`config.mk`:
```
export PLATFORM = asap7
export DESIGN_NAME = bus_arbiter_flat
export DESIGN_NICKNAME = d
export VERILOG_FILES = /design/src/rtl/bus_arbiter_if.sv /design/src/rtl/bus_arbiter.sv /design/src/flat_wrapper.sv
export SDC_FILE = /design/constraint.sdc
export NUM_CORES = 1
export LEC_CHECK = 0
export ABC_AREA = 1
export BUFFER_PORTS_ARGS = -buffer_cell BUFx3_ASAP7_75t_R
export CAP_MARGIN = 30
export CORE_MARGIN = 1.5
export CORE_UTILIZATION = 31
export CORNER = TC
export DETAILED_ROUTE_END_ITERATION = 10
export PLACE_DENSITY = 0.79
export SLEW_MARGIN = 20
export SYNTH_ARGS = -nofsm -noshare
export SYNTH_HDL_FRONTEND = slang
export SYNTH_SLANG_ARGS = --single-unit
```
`constraint.sdc`:
```
# times in ps, capacitances in fF
create_clock -name clk -period 272 [get_ports clk]
set_input_delay 27.2 -clock clk [delete_from_list [all_inputs] [get_ports clk]]
set_output_delay 27.2 -clock clk [all_outputs]
set_load 5 [all_outputs]
```
`src/rtl/bus_arbiter_if.sv`:
```
// Bundle of request/grant and address-phase signals between the four bus
// masters and the shared-bus arbiter/multiplexer.
interface bus_arbiter_if;
  logic        m0_req_,    m1_req_,    m2_req_,    m3_req_;
  logic [29:0] m0_addr,    m1_addr,    m2_addr,    m3_addr;
  logic        m0_as_,     m1_as_,     m2_as_,     m3_as_;
  logic        m0_rw,      m1_rw,      m2_rw,      m3_rw;
  logic [31:0] m0_wr_data, m1_wr_data, m2_wr_data, m3_wr_data;
  logic        m0_grnt_,   m1_grnt_,   m2_grnt_,   m3_grnt_;
  logic [29:0] s_addr;
  logic        s_as_;
  logic        s_rw;
  logic [31:0] s_wr_data;

  // Master side: drives requests and address phase, receives grants and
  // observes the shared bus.
  modport master (
    output m0_req_, m1_req_, m2_req_, m3_req_,
    output m0_addr, m1_addr, m2_addr, m3_addr,
    output m0_as_, m1_as_, m2_as_, m3_as_,
    output m0_rw, m1_rw, m2_rw, m3_rw,
    output m0_wr_data, m1_wr_data, m2_wr_data, m3_wr_data,
    input  m0_grnt_, m1_grnt_, m2_grnt_, m3_grnt_,
    input  s_addr, s_as_, s_rw, s_wr_data
  );

  // Arbiter side: consumes requests and address phase, drives grants and
  // the shared bus.
  modport slave (
    input  m0_req_, m1_req_, m2_req_, m3_req_,
    input  m0_addr, m1_addr, m2_addr, m3_addr,
    input  m0_as_, m1_as_, m2_as_, m3_as_,
    input  m0_rw, m1_rw, m2_rw, m3_rw,
    input  m0_wr_data, m1_wr_data, m2_wr_data, m3_wr_data,
    output m0_grnt_, m1_grnt_, m2_grnt_, m3_grnt_,
    output s_addr, s_as_, s_rw, s_wr_data
  );
endinterface

```
`src/rtl/bus_arbiter.sv`:
```
// Four-master round-robin bus arbiter with grant parking on the last owner,
// plus the owner-selected address-phase multiplexer onto the shared bus.
module bus_arbiter (
  input  logic          clk,
  input  logic          reset,
  bus_arbiter_if.slave  bus
);

  typedef enum logic [1:0] {
    OWN_M0 = 2'd0,
    OWN_M1 = 2'd1,
    OWN_M2 = 2'd2,
    OWN_M3 = 2'd3
  } owner_t;

  owner_t      r_owner;
  logic [3:0]  r_grnt_;

  owner_t      w_owner_next;
  logic [3:0]  w_grnt_next_;
  logic [3:0]  w_req;
  logic [1:0]  w_cand;
  logic        w_found;

  assign w_req = ~{bus.m3_req_, bus.m2_req_, bus.m1_req_, bus.m0_req_};

  // Next owner: hold while the owner requests or nobody else does; otherwise
  // take the first requester after the owner in rotating order.
  always_comb begin
    w_owner_next = r_owner;
    w_cand       = '0;
    w_found      = 1'b0;
    if (!w_req[r_owner]) begin
      for (int unsigned i = 1; i < 4; i++) begin
        w_cand = r_owner + 2'(i);
        if (!w_found && w_req[w_cand]) begin
          w_found      = 1'b1;
          w_owner_next = owner_t'(w_cand);
        end
      end
    end
  end

  // Active-low one-hot decode of the next owner, registered below.
  always_comb begin
    w_grnt_next_ = '1;
    case (w_owner_next)
      OWN_M0:  w_grnt_next_ = 4'b1110;
      OWN_M1:  w_grnt_next_ = 4'b1101;
      OWN_M2:  w_grnt_next_ = 4'b1011;
      default: w_grnt_next_ = 4'b0111;
    endcase
  end

  // Ownership state and registered grants; reset parks the bus on m0.
  always_ff @(posedge clk or negedge reset) begin
    if (!reset) begin
      r_owner <= OWN_M0;
      r_grnt_ <= 4'b1110;
    end else begin
      r_owner <= w_owner_next;
      r_grnt_ <= w_grnt_next_;
    end
  end

  assign bus.m0_grnt_ = r_grnt_[0];
  assign bus.m1_grnt_ = r_grnt_[1];
  assign bus.m2_grnt_ = r_grnt_[2];
  assign bus.m3_grnt_ = r_grnt_[3];

  // Route the owner's address phase onto the shared bus; non-owners are ignored.
  always_comb begin
    bus.s_addr    = bus.m0_addr;
    bus.s_as_     = bus.m0_as_;
    bus.s_rw      = bus.m0_rw;
    bus.s_wr_data = bus.m0_wr_data;
    case (r_owner)
      OWN_M1: begin
        bus.s_addr    = bus.m1_addr;
        bus.s_as_     = bus.m1_as_;
        bus.s_rw      = bus.m1_rw;
        bus.s_wr_data = bus.m1_wr_data;
      end
      OWN_M2: begin
        bus.s_addr    = bus.m2_addr;
        bus.s_as_     = bus.m2_as_;
        bus.s_rw      = bus.m2_rw;
        bus.s_wr_data = bus.m2_wr_data;
      end
      OWN_M3: begin
        bus.s_addr    = bus.m3_addr;
        bus.s_as_     = bus.m3_as_;
        bus.s_rw      = bus.m3_rw;
        bus.s_wr_data = bus.m3_wr_data;
      end
      default: ;
    endcase
  end

endmodule
```
`src/flat_wrapper.sv`:
```
// flat-port wrapper written by rule: the top's interface ports become plain ports
module bus_arbiter_flat 
  (clk, reset, bus_m0_req_, bus_m1_req_, bus_m2_req_, bus_m3_req_, bus_m0_addr, bus_m1_addr, bus_m2_addr, bus_m3_addr, bus_m0_as_, bus_m1_as_, bus_m2_as_, bus_m3_as_, bus_m0_rw, bus_m1_rw, bus_m2_rw, bus_m3_rw, bus_m0_wr_data, bus_m1_wr_data, bus_m2_wr_data, bus_m3_wr_data, bus_m0_grnt_, bus_m1_grnt_, bus_m2_grnt_, bus_m3_grnt_, bus_s_addr, bus_s_as_, bus_s_rw, bus_s_wr_data);
  bus_arbiter_if bus_i ();
  input  logic clk;
  input  logic reset;
  input wire logic [$bits(bus_i.m0_req_)-1:0] bus_m0_req_;
  input wire logic [$bits(bus_i.m1_req_)-1:0] bus_m1_req_;
  input wire logic [$bits(bus_i.m2_req_)-1:0] bus_m2_req_;
  input wire logic [$bits(bus_i.m3_req_)-1:0] bus_m3_req_;
  input wire logic [$bits(bus_i.m0_addr)-1:0] bus_m0_addr;
  input wire logic [$bits(bus_i.m1_addr)-1:0] bus_m1_addr;
  input wire logic [$bits(bus_i.m2_addr)-1:0] bus_m2_addr;
  input wire logic [$bits(bus_i.m3_addr)-1:0] bus_m3_addr;
  input wire logic [$bits(bus_i.m0_as_)-1:0] bus_m0_as_;
  input wire logic [$bits(bus_i.m1_as_)-1:0] bus_m1_as_;
  input wire logic [$bits(bus_i.m2_as_)-1:0] bus_m2_as_;
  input wire logic [$bits(bus_i.m3_as_)-1:0] bus_m3_as_;
  input wire logic [$bits(bus_i.m0_rw)-1:0] bus_m0_rw;
  input wire logic [$bits(bus_i.m1_rw)-1:0] bus_m1_rw;
  input wire logic [$bits(bus_i.m2_rw)-1:0] bus_m2_rw;
  input wire logic [$bits(bus_i.m3_rw)-1:0] bus_m3_rw;
  input wire logic [$bits(bus_i.m0_wr_data)-1:0] bus_m0_wr_data;
  input wire logic [$bits(bus_i.m1_wr_data)-1:0] bus_m1_wr_data;
  input wire logic [$bits(bus_i.m2_wr_data)-1:0] bus_m2_wr_data;
  input wire logic [$bits(bus_i.m3_wr_data)-1:0] bus_m3_wr_data;
  output wire logic [$bits(bus_i.m0_grnt_)-1:0] bus_m0_grnt_;
  output wire logic [$bits(bus_i.m1_grnt_)-1:0] bus_m1_grnt_;
  output wire logic [$bits(bus_i.m2_grnt_)-1:0] bus_m2_grnt_;
  output wire logic [$bits(bus_i.m3_grnt_)-1:0] bus_m3_grnt_;
  output wire logic [$bits(bus_i.s_addr)-1:0] bus_s_addr;
  output wire logic [$bits(bus_i.s_as_)-1:0] bus_s_as_;
  output wire logic [$bits(bus_i.s_rw)-1:0] bus_s_rw;
  output wire logic [$bits(bus_i.s_wr_data)-1:0] bus_s_wr_data;
  assign bus_i.m0_req_ = bus_m0_req_;
  assign bus_i.m1_req_ = bus_m1_req_;
  assign bus_i.m2_req_ = bus_m2_req_;
  assign bus_i.m3_req_ = bus_m3_req_;
  assign bus_i.m0_addr = bus_m0_addr;
  assign bus_i.m1_addr = bus_m1_addr;
  assign bus_i.m2_addr = bus_m2_addr;
  assign bus_i.m3_addr = bus_m3_addr;
  assign bus_i.m0_as_ = bus_m0_as_;
  assign bus_i.m1_as_ = bus_m1_as_;
  assign bus_i.m2_as_ = bus_m2_as_;
  assign bus_i.m3_as_ = bus_m3_as_;
  assign bus_i.m0_rw = bus_m0_rw;
  assign bus_i.m1_rw = bus_m1_rw;
  assign bus_i.m2_rw = bus_m2_rw;
  assign bus_i.m3_rw = bus_m3_rw;
  assign bus_i.m0_wr_data = bus_m0_wr_data;
  assign bus_i.m1_wr_data = bus_m1_wr_data;
  assign bus_i.m2_wr_data = bus_m2_wr_data;
  assign bus_i.m3_wr_data = bus_m3_wr_data;
  assign bus_m0_grnt_ = bus_i.m0_grnt_;
  assign bus_m1_grnt_ = bus_i.m1_grnt_;
  assign bus_m2_grnt_ = bus_i.m2_grnt_;
  assign bus_m3_grnt_ = bus_i.m3_grnt_;
  assign bus_s_addr = bus_i.s_addr;
  assign bus_s_as_ = bus_i.s_as_;
  assign bus_s_rw = bus_i.s_rw;
  assign bus_s_wr_data = bus_i.s_wr_data;
  bus_arbiter u_core (.clk(clk), .reset(reset), .bus(bus_i));
endmodule
```
# Word-level counts from Yosys, hierarchy flattened
# Cells that the tools add are included.
[word_totals] romBits=0 memories=0 regBits=6 output_inout_bits=68 ram_bits=0 latchBits=0 inputBits=262 word_cells=41
[op_classes] magnitude_cmp=4 mux=21 add_sub_neg=3 bitwise=1 n_reduce_logical=5 shift=0 multipliers=0 div_mod_pow=0 eq_ne=5
[ops] op="$pmux W32 S3" n=1
[ops] op="$pmux W30 S3" n=1
[ops] op="$lt A2 B3 Y1 const B" n=4
[ops] op="$pmux W4 S3" n=1
[ops] op="$bmux W1 S2" n=4
[ops] op="$mux W1" n=8
[ops] op="$mux W2" n=4
[ops] op="$eq A2 B2 Y1 const B" n=3
[ops] op="$pmux W1 S3" n=2
[ops] op="$add A2 B2 Y2 const B" n=2
[ops] op="$eq A2 B1 Y1 const B" n=2
[ops] op="$not A4 Y4" n=1
[ops] op="$add A2 B1 Y2 const B" n=1
[ops] op="$logic_and A1 B1 Y1" n=2
[ops] op="$logic_not A1 Y1" n=2
[ops] op="$logic_not A2 Y1" n=1

# Depth between registers and ports, before layout
# Gate-level depths: netlist of the first run.
[depth] word_depth=15 ltp_mapped=10 ltp_nobuf=9

# Worst setup path before layout of the first run
# OpenSTA, ideal clock, no wires.
[synth_path] path_kind="flip-flop to output port" from="register u_core.r_owner[0]" to="output bus_s_wr_data[10]" path_stages_with_launch=7 path_slack_ps=-4.6 arrival_ps=249.4 path_buffers=4 required_ps=244.8 path_cell_list="DFFASRHQNx1 -> BUFx12f -> BUFx4f -> AND2x2 -> BUFx2 -> BUFx2 -> AO221x1"
[synth_via] elab_chain_len=2 elab_cells_between_ends=4 classes_between="3 x eq/ne; 1 x mux"
[synth_lines] item="from (decl)" line_no="bus_arbiter.sv:16" source="owner_t r_owner;"
[synth_lines] item="from (signal assigned)" line_no="bus_arbiter.sv:61" source="r_owner <= w_owner_next;"
[synth_lines] item="$eq A2 B2 Y1 / $eq A2 B1 Y1 (equally long branches)" line_no="bus_arbiter.sv:77" source="case (r_owner)"
[synth_lines] item="$pmux W32 S3 *" line_no="bus_arbiter.sv:77"
[synth_lines] item="to (decl)" line_no="flat_wrapper.sv:34" source="output wire logic [$bits(bus_i.s_wr_data)-1:0] bus_s_wr_data;"
# Mark *: on every way between the ends. The rest lies on a longest branch, timed or not.

# Worst setup path in the final report of the first run
[layout_path] from="register u_core.r_owner[0]" to="output bus_s_wr_data[8]"
# The elaborated chain is that of the path after synthesis.

==> results.cfg, run 1 <==
[hold_path]
min_path_type = input port to async pin

[drt]
post-route-drc-count = 0
routedWlPerCell_um = 3.02
ant_nets = 0
wl_um = 2090
drt_iter0_drc = 167
dr.pass1.iters = 4
num_vias = 4954
drt-vias-per-instance = 7.17

[finish]
layout.nets = 881
diodes = 0
syn_to_final_growth_pct = 109
fillers = 550
drive_gt1_share_pct = 67.4

[clock_tree]
root_buffer = BUFx2
cts_sinks = 6
htreeDepth = 1
worstSkewPairLatency_ps = 35
cts_tree = done
cts_buffers = 3
ctsLongestPathBuffers = 2
cts.clk_slew.worst_paths_ps = 12

[critical_path]
critical_path_class = flop to primary output
worstPathRequired_ps = 245
end_kind = primary output
cp-start-kind = flop
path_cells = BUFx6f, BUFx6f, NOR2x2, BUFx3, AO22x1, AO221x1, BUFx3
worstPathArrival_ps = 282
slowest_delay_ps = 61
crit_path_top_delay_cell = DFFASRHQNx1
crit_family = buffers and inverters
path_buf_inv = 4
cp_max_fo = 13

[timing]
maxSlewHeadroom_pct = 83.8
finalMaxSlewViolations = 0
setup_viol = 70
holdWs_ps = 13.8
final.setup_skew_ps = 1.29
rsz0062_at_grt = yes
fmax_ghz = 3.23
fin_crit_sh_pct = 114
setup_slack_ps = -37.3
hold_viol_final = 0
tightestPinTransition_ps = 51.7
finalCriticalPeriod_ps = 309

[run_status]
violations = setup timing
status = finished with violations

[floorplan]
die-height_um = 13.2
start_util_pct = 31.7
rows = 37
dieArea_um2 = 173
io_pins = 330
die_w_um = 13.2
core_um2 = 101

[synth]
synth_warnings = 1
synthTopCellsByArea = AO221x1 (27%), AO22x1 (26%), DFFASRHQNx1 (7.1%)
synth.avg_cell_area_um2 = 0.122
seq_area_frac_synth_pct = 7.12
synth_area_um2 = 31.9
synth_largest_area_cell = AO221x1
ys_types = 26
yosys_register_bits = 6
synth_cells = 262
synth_top_area_share_pct = 27.4

[global_route]
grt_usage_pct = 13.6
first_global_vias = 4702
grt_pass1_wl_um = 2940
grt_max_degree = 38
grt_overflow = 0

[job]
timing.max_cap.violations = 0

[placement]
dp_hpwl_um = 1770
place.gp.congestion = 0.630
io_buffers = 329
==> per-layer routing <==
metal | global-route usage, % | routed length, um
M2 | 23.8 | 606
M3 | 24.6 | 887
M4 | 10.1 | 360
M5 | 8.65 | 236
M6 | 0 | 0
M7 | 0 | 0
==> synth_stat cells <==
| master | n |
|---|---|
| INVx4 | 1 |
| NAND2x2 | 5 |
| NOR2x1 | 17 |
| NAND3x1 | 1 |
| AO221x1 | 60 |
| BUFx12f | 3 |
| NOR3x1 | 1 |
| AO22x1 | 64 |
| AND2x4 | 1 |
| INVx1 | 17 |
| NOR2x2 | 3 |
| AOI21x1 | 8 |
| AND2x2 | 4 |
| AO21x1 | 6 |
| XNOR2x2 | 1 |
| AND3x1 | 2 |
| DFFASRHQNx1 | 6 |
| OA21x2 | 5 |
| NAND2x1 | 15 |
| INVx2 | 1 |
| BUFx2 | 25 |
| BUFx4f | 1 |
| XOR2x2 | 2 |
| OAI21x1 | 11 |
| TIEHIx1 | 1 |
| XOR2x1 | 1 |
==> through the flow <==
| step | setup TNS [ps] | setup slack, ps | cell area, um^2 | utilization (%) | std cells |
|---|---|---|---|---|---|
| floorplan | 0 | 0.543 | 32.4 | - | 267 |
| global placement | -149 | -11.5 | 64.1 | 63.6 | 672 |
| detailed placement | -227 | -15.9 | 64.1 | 63.6 | 672 |
| CTS | -1931 | -33.1 | 66.1 | 65.5 | 688 |
| global route | -2802 | -47.0 | 66.7 | 66.2 | 691 |
| finish | -2214 | -37.3 | 66.7 | 66.2 | 691 |
==> worst paths after layout <==
kind / start / endpoint / slack, ps / cells past startpoint
min in group clk: bus_m3_req_ / u_core.r_grnt_[1] / 51 / 5
worst max register to register: u_core.r_owner[0] / u_core.r_grnt_[3] / -35 / 11
max in group asynchronous: reset / u_core.r_owner[1] / 218 / 4
worst max-delay path: u_core.r_owner[0] / bus_s_wr_data[8] / -37 / 7
worst min-delay path: reset / u_core.r_grnt_[3] / 14 / 3
worst min register to register: u_core.r_owner[0] / u_core.r_owner[0] / 113 / 3
==> final cells by class <==
class | count | area, um^2 | share of cell area [%]
tap | 74 | 2.16 | 3.23
clock buffer | 3 | 0.219 | 0.328
tie | 6 | 0.262 | 0.393
sequential | 6 | 2.27 | 3.41
inverter | 19 | 0.919 | 1.38
timing repair buffer | 376 | 34.5 | 51.7
multi-input combinational | 207 | 26.4 | 39.5
==> cell usage in the layout, fill, tap and decap left out, drive strengths merged <==
cell,netlist,layout
INV,19,19
NOR3,1,1
DFFASRHQN,6,6
AO22,64,64
NAND2,20,20
AND2,5,5
NOR2,20,20
XOR2,3,3
AO221,60,60
AND3,2,2
AO21,6,6
AOI21,8,8
OA21,5,5
TIEHI,1,6
BUF,29,379
NAND3,1,1
XNOR2,1,1
OAI21,11,11
==> worst min-delay path: stages <==
cell and delay, ps:
BUFx2 13, BUFx2 16, BUFx3 19
==> kinds of logic (layout without fill, tap and decap cells) <==
group	after synthesis	count (layout)	share of synthesized area, %
buf+inv	48	398	11.3
xor+xnor	4	4	2.05
other cells	1	6	0.137
flops	6	6	7.12
simple gates	49	49	15.5
compound gates	154	154	63.9
==> sequential cells by signal (all words and copies together), names as in the netlist <==
signal,flops
u_core.r_owner,2
u_core.r_grnt_,4
==> repair_timing <==
action	4_1_cts	5_1_grt
gates cloned	2	1
gates resized for setup	18	10
setup endpoints to repair	70	70
setup buffers	8	2
hold buffers	3	0
endpoints found under the hold margin	6	0
pin swaps	3	4
Power of run 1 is not shown: default switching activity piles up to over one toggle a cycle in this logic, so the estimate is an artifact.
==> run 2: changes to the inputs <==
Settings changed: BUFFER_PORTS_ARGS -buffer_cell BUFx3_ASAP7_75t_R to -buffer_cell BUFx2_ASAP7_75t_R.
==> results.cfg, run 2 (synthesized netlist as in run 1, its figures left out) <==
[critical_path]
worstPathRequired_ps = 245
path_cells = BUFx6f, INVx4, NOR2x2, BUFx3, AO22x1, AO221x1, BUFx2
path_buf_inv = 4
end_kind = primary output
worstPathArrival_ps = 285
cp-start-kind = flop
cp_max_fo = 12
critical_path_class = flop to primary output
crit_family = buffers and inverters
crit_path_top_delay_cell = DFFASRHQNx1
slowest_delay_ps = 64
r2r-start = u_core.r_owner[0]
reg2reg_to = u_core.r_owner[1]
r2r_setup_slack_ps = -26
reg2reg_depth = 10

[finish]
largest_reg_flops = 4
layout_commonest_cell = BUFx2
syn_to_final_growth_pct = 97.4
diodes = 0
reg_top3 = u_core.r_grnt_: 4 flops, u_core.r_owner: 2 flops
layout_common_cells = BUFx2 (281), BUFx3 (65), AO22x1 (54)
layout.nets = 876
post-route-util_pct = 62.5
final_area_um2 = 63.1
drive_gt1_share_pct = 68.8
top_register = u_core.r_grnt_
fillers = 532

[drt]
ant_nets = 0
post-route-drc-count = 0
routedWlPerCell_um = 2.96
wl_um = 2030
wl_m2_um = 575
drt-vias-per-instance = 7.29
dr_wl_m4_um = 365
wl_m3_um = 861
num_vias = 5004
dr.pass1.iters = 5
drt_iter0_drc = 168

[floorplan]
start_util_pct = 31.7
io_pins = 330
die_w_um = 13.2
die-height_um = 13.2
dieArea_um2 = 173
core_um2 = 101
rows = 37

[placement]
place.gp.congestion = 0.621
dp_hpwl_um = 1680
io_buffers = 329
dpl_cell_area_um2 = 59.1
post-place-ws_ps = -18.4

[global_route]
grt_pass1_wl_um = 2850
first_global_vias = 4617
grt_max_degree = 35
grt_usage_pct = 13.0
grt_overflow = 0

[timing]
tightestPinTransition_ps = 57.0
rsz0062_at_grt = yes
fmax_ghz = 3.21
setup_viol = 70
final.setup_skew_ps = 2.34
holdWs_ps = 1.44
hold_viol_final = 0
maxSlewHeadroom_pct = 82.2
finalMaxSlewViolations = 0
finalCriticalPeriod_ps = 312
fin_crit_sh_pct = 115
setup_slack_ps = -39.9

[hold_path]
min_path_type = input port to async pin

[job]
timing.max_cap.violations = 0

[clock_tree]
cts.clk_slew.worst_paths_ps = 13
worstSkewPairLatency_ps = 36
ctsLongestPathBuffers = 2
htreeDepth = 1
cts_buffers = 3
root_buffer = BUFx2
cts_sinks = 6
cts_tree = done

[run_status]
violations = setup timing
status = finished with violations
==> run 2: cell count changes in the layout (fill, tap and decap cells not counted), sizes merged <==
cell,delta
BUF,-5
==> run 2: area by class of cell <==
type	count	area (um^2)	share of cell area [%]
flip-flops and latches	6	2.27	3.61
clock buffers	3	0.219	0.347
multi-input cells	207	26.6	42.1
tie cells	6	0.262	0.416
well taps	74	2.16	3.42
repair buffers	371	30.7	48.6
inverters	19	0.904	1.43
==> run 2: repair_timing <==
item,in CTS,in global routing
resized for setup,84,18
endpoints found under the hold margin,6,0
gates cloned,2,1
pin swaps,9,7
setup buffers,5,3
hold buffers,1,0
endpoints found under the setup margin,70,70
==> run 2: through the flow <==
stage	setup TNS, ps	cells
global placement	-285	671
detailed placement	-439	671
floorplan	0	267
finish	-2265	686
CTS	-2079	682
global route	-2803	686
==> run 2: worst reg2reg max path, delay by kind of cell (launching register included) <==
kind            cells  stage delay [ps]
compound gates      4               76
buf+inv             4               93
flops               1               64
simple gates        2               36
==> run 2: worst max-delay path by stage <==
| stage | startpoint | to | slack, ps | cells after the start |
|---|---|---|---|---|
| floorplan | u_core.r_owner[0] | bus_s_addr[10] | 0.5 | 6 |
| global placement | u_core.r_owner[0] | bus_s_wr_data[20] | -13 | 7 |
| detailed placement | u_core.r_owner[0] | bus_s_wr_data[20] | -18 | 7 |
| CTS | u_core.r_owner[0] | bus_s_addr[2] | -38 | 7 |
| global route | u_core.r_owner[0] | bus_s_addr[8] | -48 | 7 |
| finish | u_core.r_owner[0] | bus_s_addr[8] | -40 | 7 |
==> run 2: routing by layer <==
metal,track usage [%],up-vias,share of wire (%)
M3,23.4,635,42
M7,0,-,0
M1,-,1771,-
M2,23.5,2379,28
M6,0,0,0
M5,8.40,2,11
M4,9.25,217,18
Power of run 2 is left out for the same reason.
==> run 3: changes to the inputs <==
Settings changed: CORE_MARGIN 1.5 to 3.
==> results.cfg, run 3 (synthesized netlist as in run 1, its figures left out) <==
[clock_tree]
root_buffer = BUFx2
cts.clk_slew.worst_paths_ps = 13
cts_buffers = 3
htreeDepth = 1
cts_sinks = 6
ctsLongestPathBuffers = 2
cts_tree = done
worstSkewPairLatency_ps = 36

[finish]
layout_common_cells = BUFx2 (274), BUFx3 (74), AO221x1 (53)
top_register = u_core.r_grnt_
syn_to_final_growth_pct = 99.0
drive_gt1_share_pct = 69.7
seqCellArea_um2 = 2.27
reg_top3 = u_core.r_grnt_: 4 flops, u_core.r_owner: 2 flops
fillers = 500
layout_commonest_cell = BUFx2
layout.nets = 882
diodes = 0
multi_input_area_um2 = 26.7
largest_reg_flops = 4

[floorplan]
io_pins = 330
dieArea_um2 = 261
die_w_um = 16.2
rows = 36
die-height_um = 16.2
core_um2 = 98.2
start_util_pct = 32.5

[global_route]
grt_pass1_wl_um = 3340
grt_usage_pct = 10.8
first_global_vias = 4603
grt_overflow = 0
grt_max_degree = 35

[drt]
num_vias = 5019
dr.pass1.iters = 5
ant_nets = 0
routedWlPerCell_um = 3.71
wl_um = 2560
drt_iter0_drc = 272
post-route-drc-count = 0
drt-vias-per-instance = 7.27

[hold_path]
min_path_type = input port to async pin

[timing]
finalCriticalPeriod_ps = 306
final.setup_skew_ps = 0.716
rsz0062_at_grt = yes
tightestPinTransition_ps = 53.2
finalMaxSlewViolations = 0
setup_viol = 70
setup_slack_ps = -33.7
fmax_ghz = 3.27
fin_crit_sh_pct = 112
maxSlewHeadroom_pct = 83.4
hold_viol_final = 0
fin_setup_tns_ps = -1833

[critical_path]
end_kind = primary output
r2r_setup_slack_ps = -22
worstPathArrival_ps = 279
cp_max_fo = 28
critical_path_class = flop to primary output
cp-start-kind = flop
worstPathRequired_ps = 245

[placement]
io_buffers = 329
dp_hpwl_um = 2210
place.gp.congestion = 0.569

[run_status]
violations = setup timing
status = finished with violations

[job]
timing.max_cap.violations = 0
run 3: final timing paths:
kind,depth (start not counted),from,endpoint
max in group asynchronous,2,reset,u_core.r_grnt_[3]
worst max-delay path,7,u_core.r_owner[0],bus_s_wr_data[24]
worst max register to register,10,u_core.r_owner[0],u_core.r_owner[1]
worst min register to register,4,u_core.r_owner[0],u_core.r_grnt_[2]
worst min-delay path,2,reset,u_core.r_grnt_[0]
min in group clk,5,bus_m3_req_,u_core.r_grnt_[1]
run 3: final cells by class:
type                    count  area share [%]
flip-flops and latches      6            3.58
multi-input cells         208            42.0
inverters                  19            1.47
clock buffers               3           0.344
tie cells                   6           0.413
repair buffers            376            48.9
well taps                  72            3.30
run 3: timing repair:
| action | 4_1_cts | 5_1_grt |
|---|---|---|
| resized for setup | 64 | 56 |
| hold endpoints to repair | 6 | 0 |
| endpoints found under the setup margin | 69 | 70 |
| hold buffers | 1 | 0 |
| setup buffers | 5 | 6 |
| cloned | 4 | 5 |
| pin swaps | 4 | 15 |
run 3: critical path, cell delays in order (launching register included):
cell and delay [ps]:
DFFASRHQNx1 58, BUFx6f 25, BUFx6f 19, NOR2x2 17, BUFx12f 25, AO22x1 31, AO221x2 37, BUFx6f 21
run 3: per-stage QoR:
step           util [%]  instances  setup WS, ps  hold slack (ps)  area [um^2]
3_5_place_dp       60.3        668         -7.01             25.8         59.2
4_1_cts            62.6        681         -33.8            0.563         61.5
3_3_place_gp       60.3        668         -2.50             25.2         59.2
2_1_floorplan         -        267         0.543            0.532         32.4
6_report           64.8        690         -33.7            0.274         63.6
5_1_grt            64.8        690         -40.5           0.0620         63.6
run 3: routing by layer:
layer	GRT usage (%)	vias to the layer above	wire, um
M1	-	1784	-
M2	16.0	2397	628
M3	18.4	630	989
M4	10.7	208	553
M5	9.02	0	387
M6	0	0	0
M7	0	-	0
Power of run 3 is left out for the same reason.
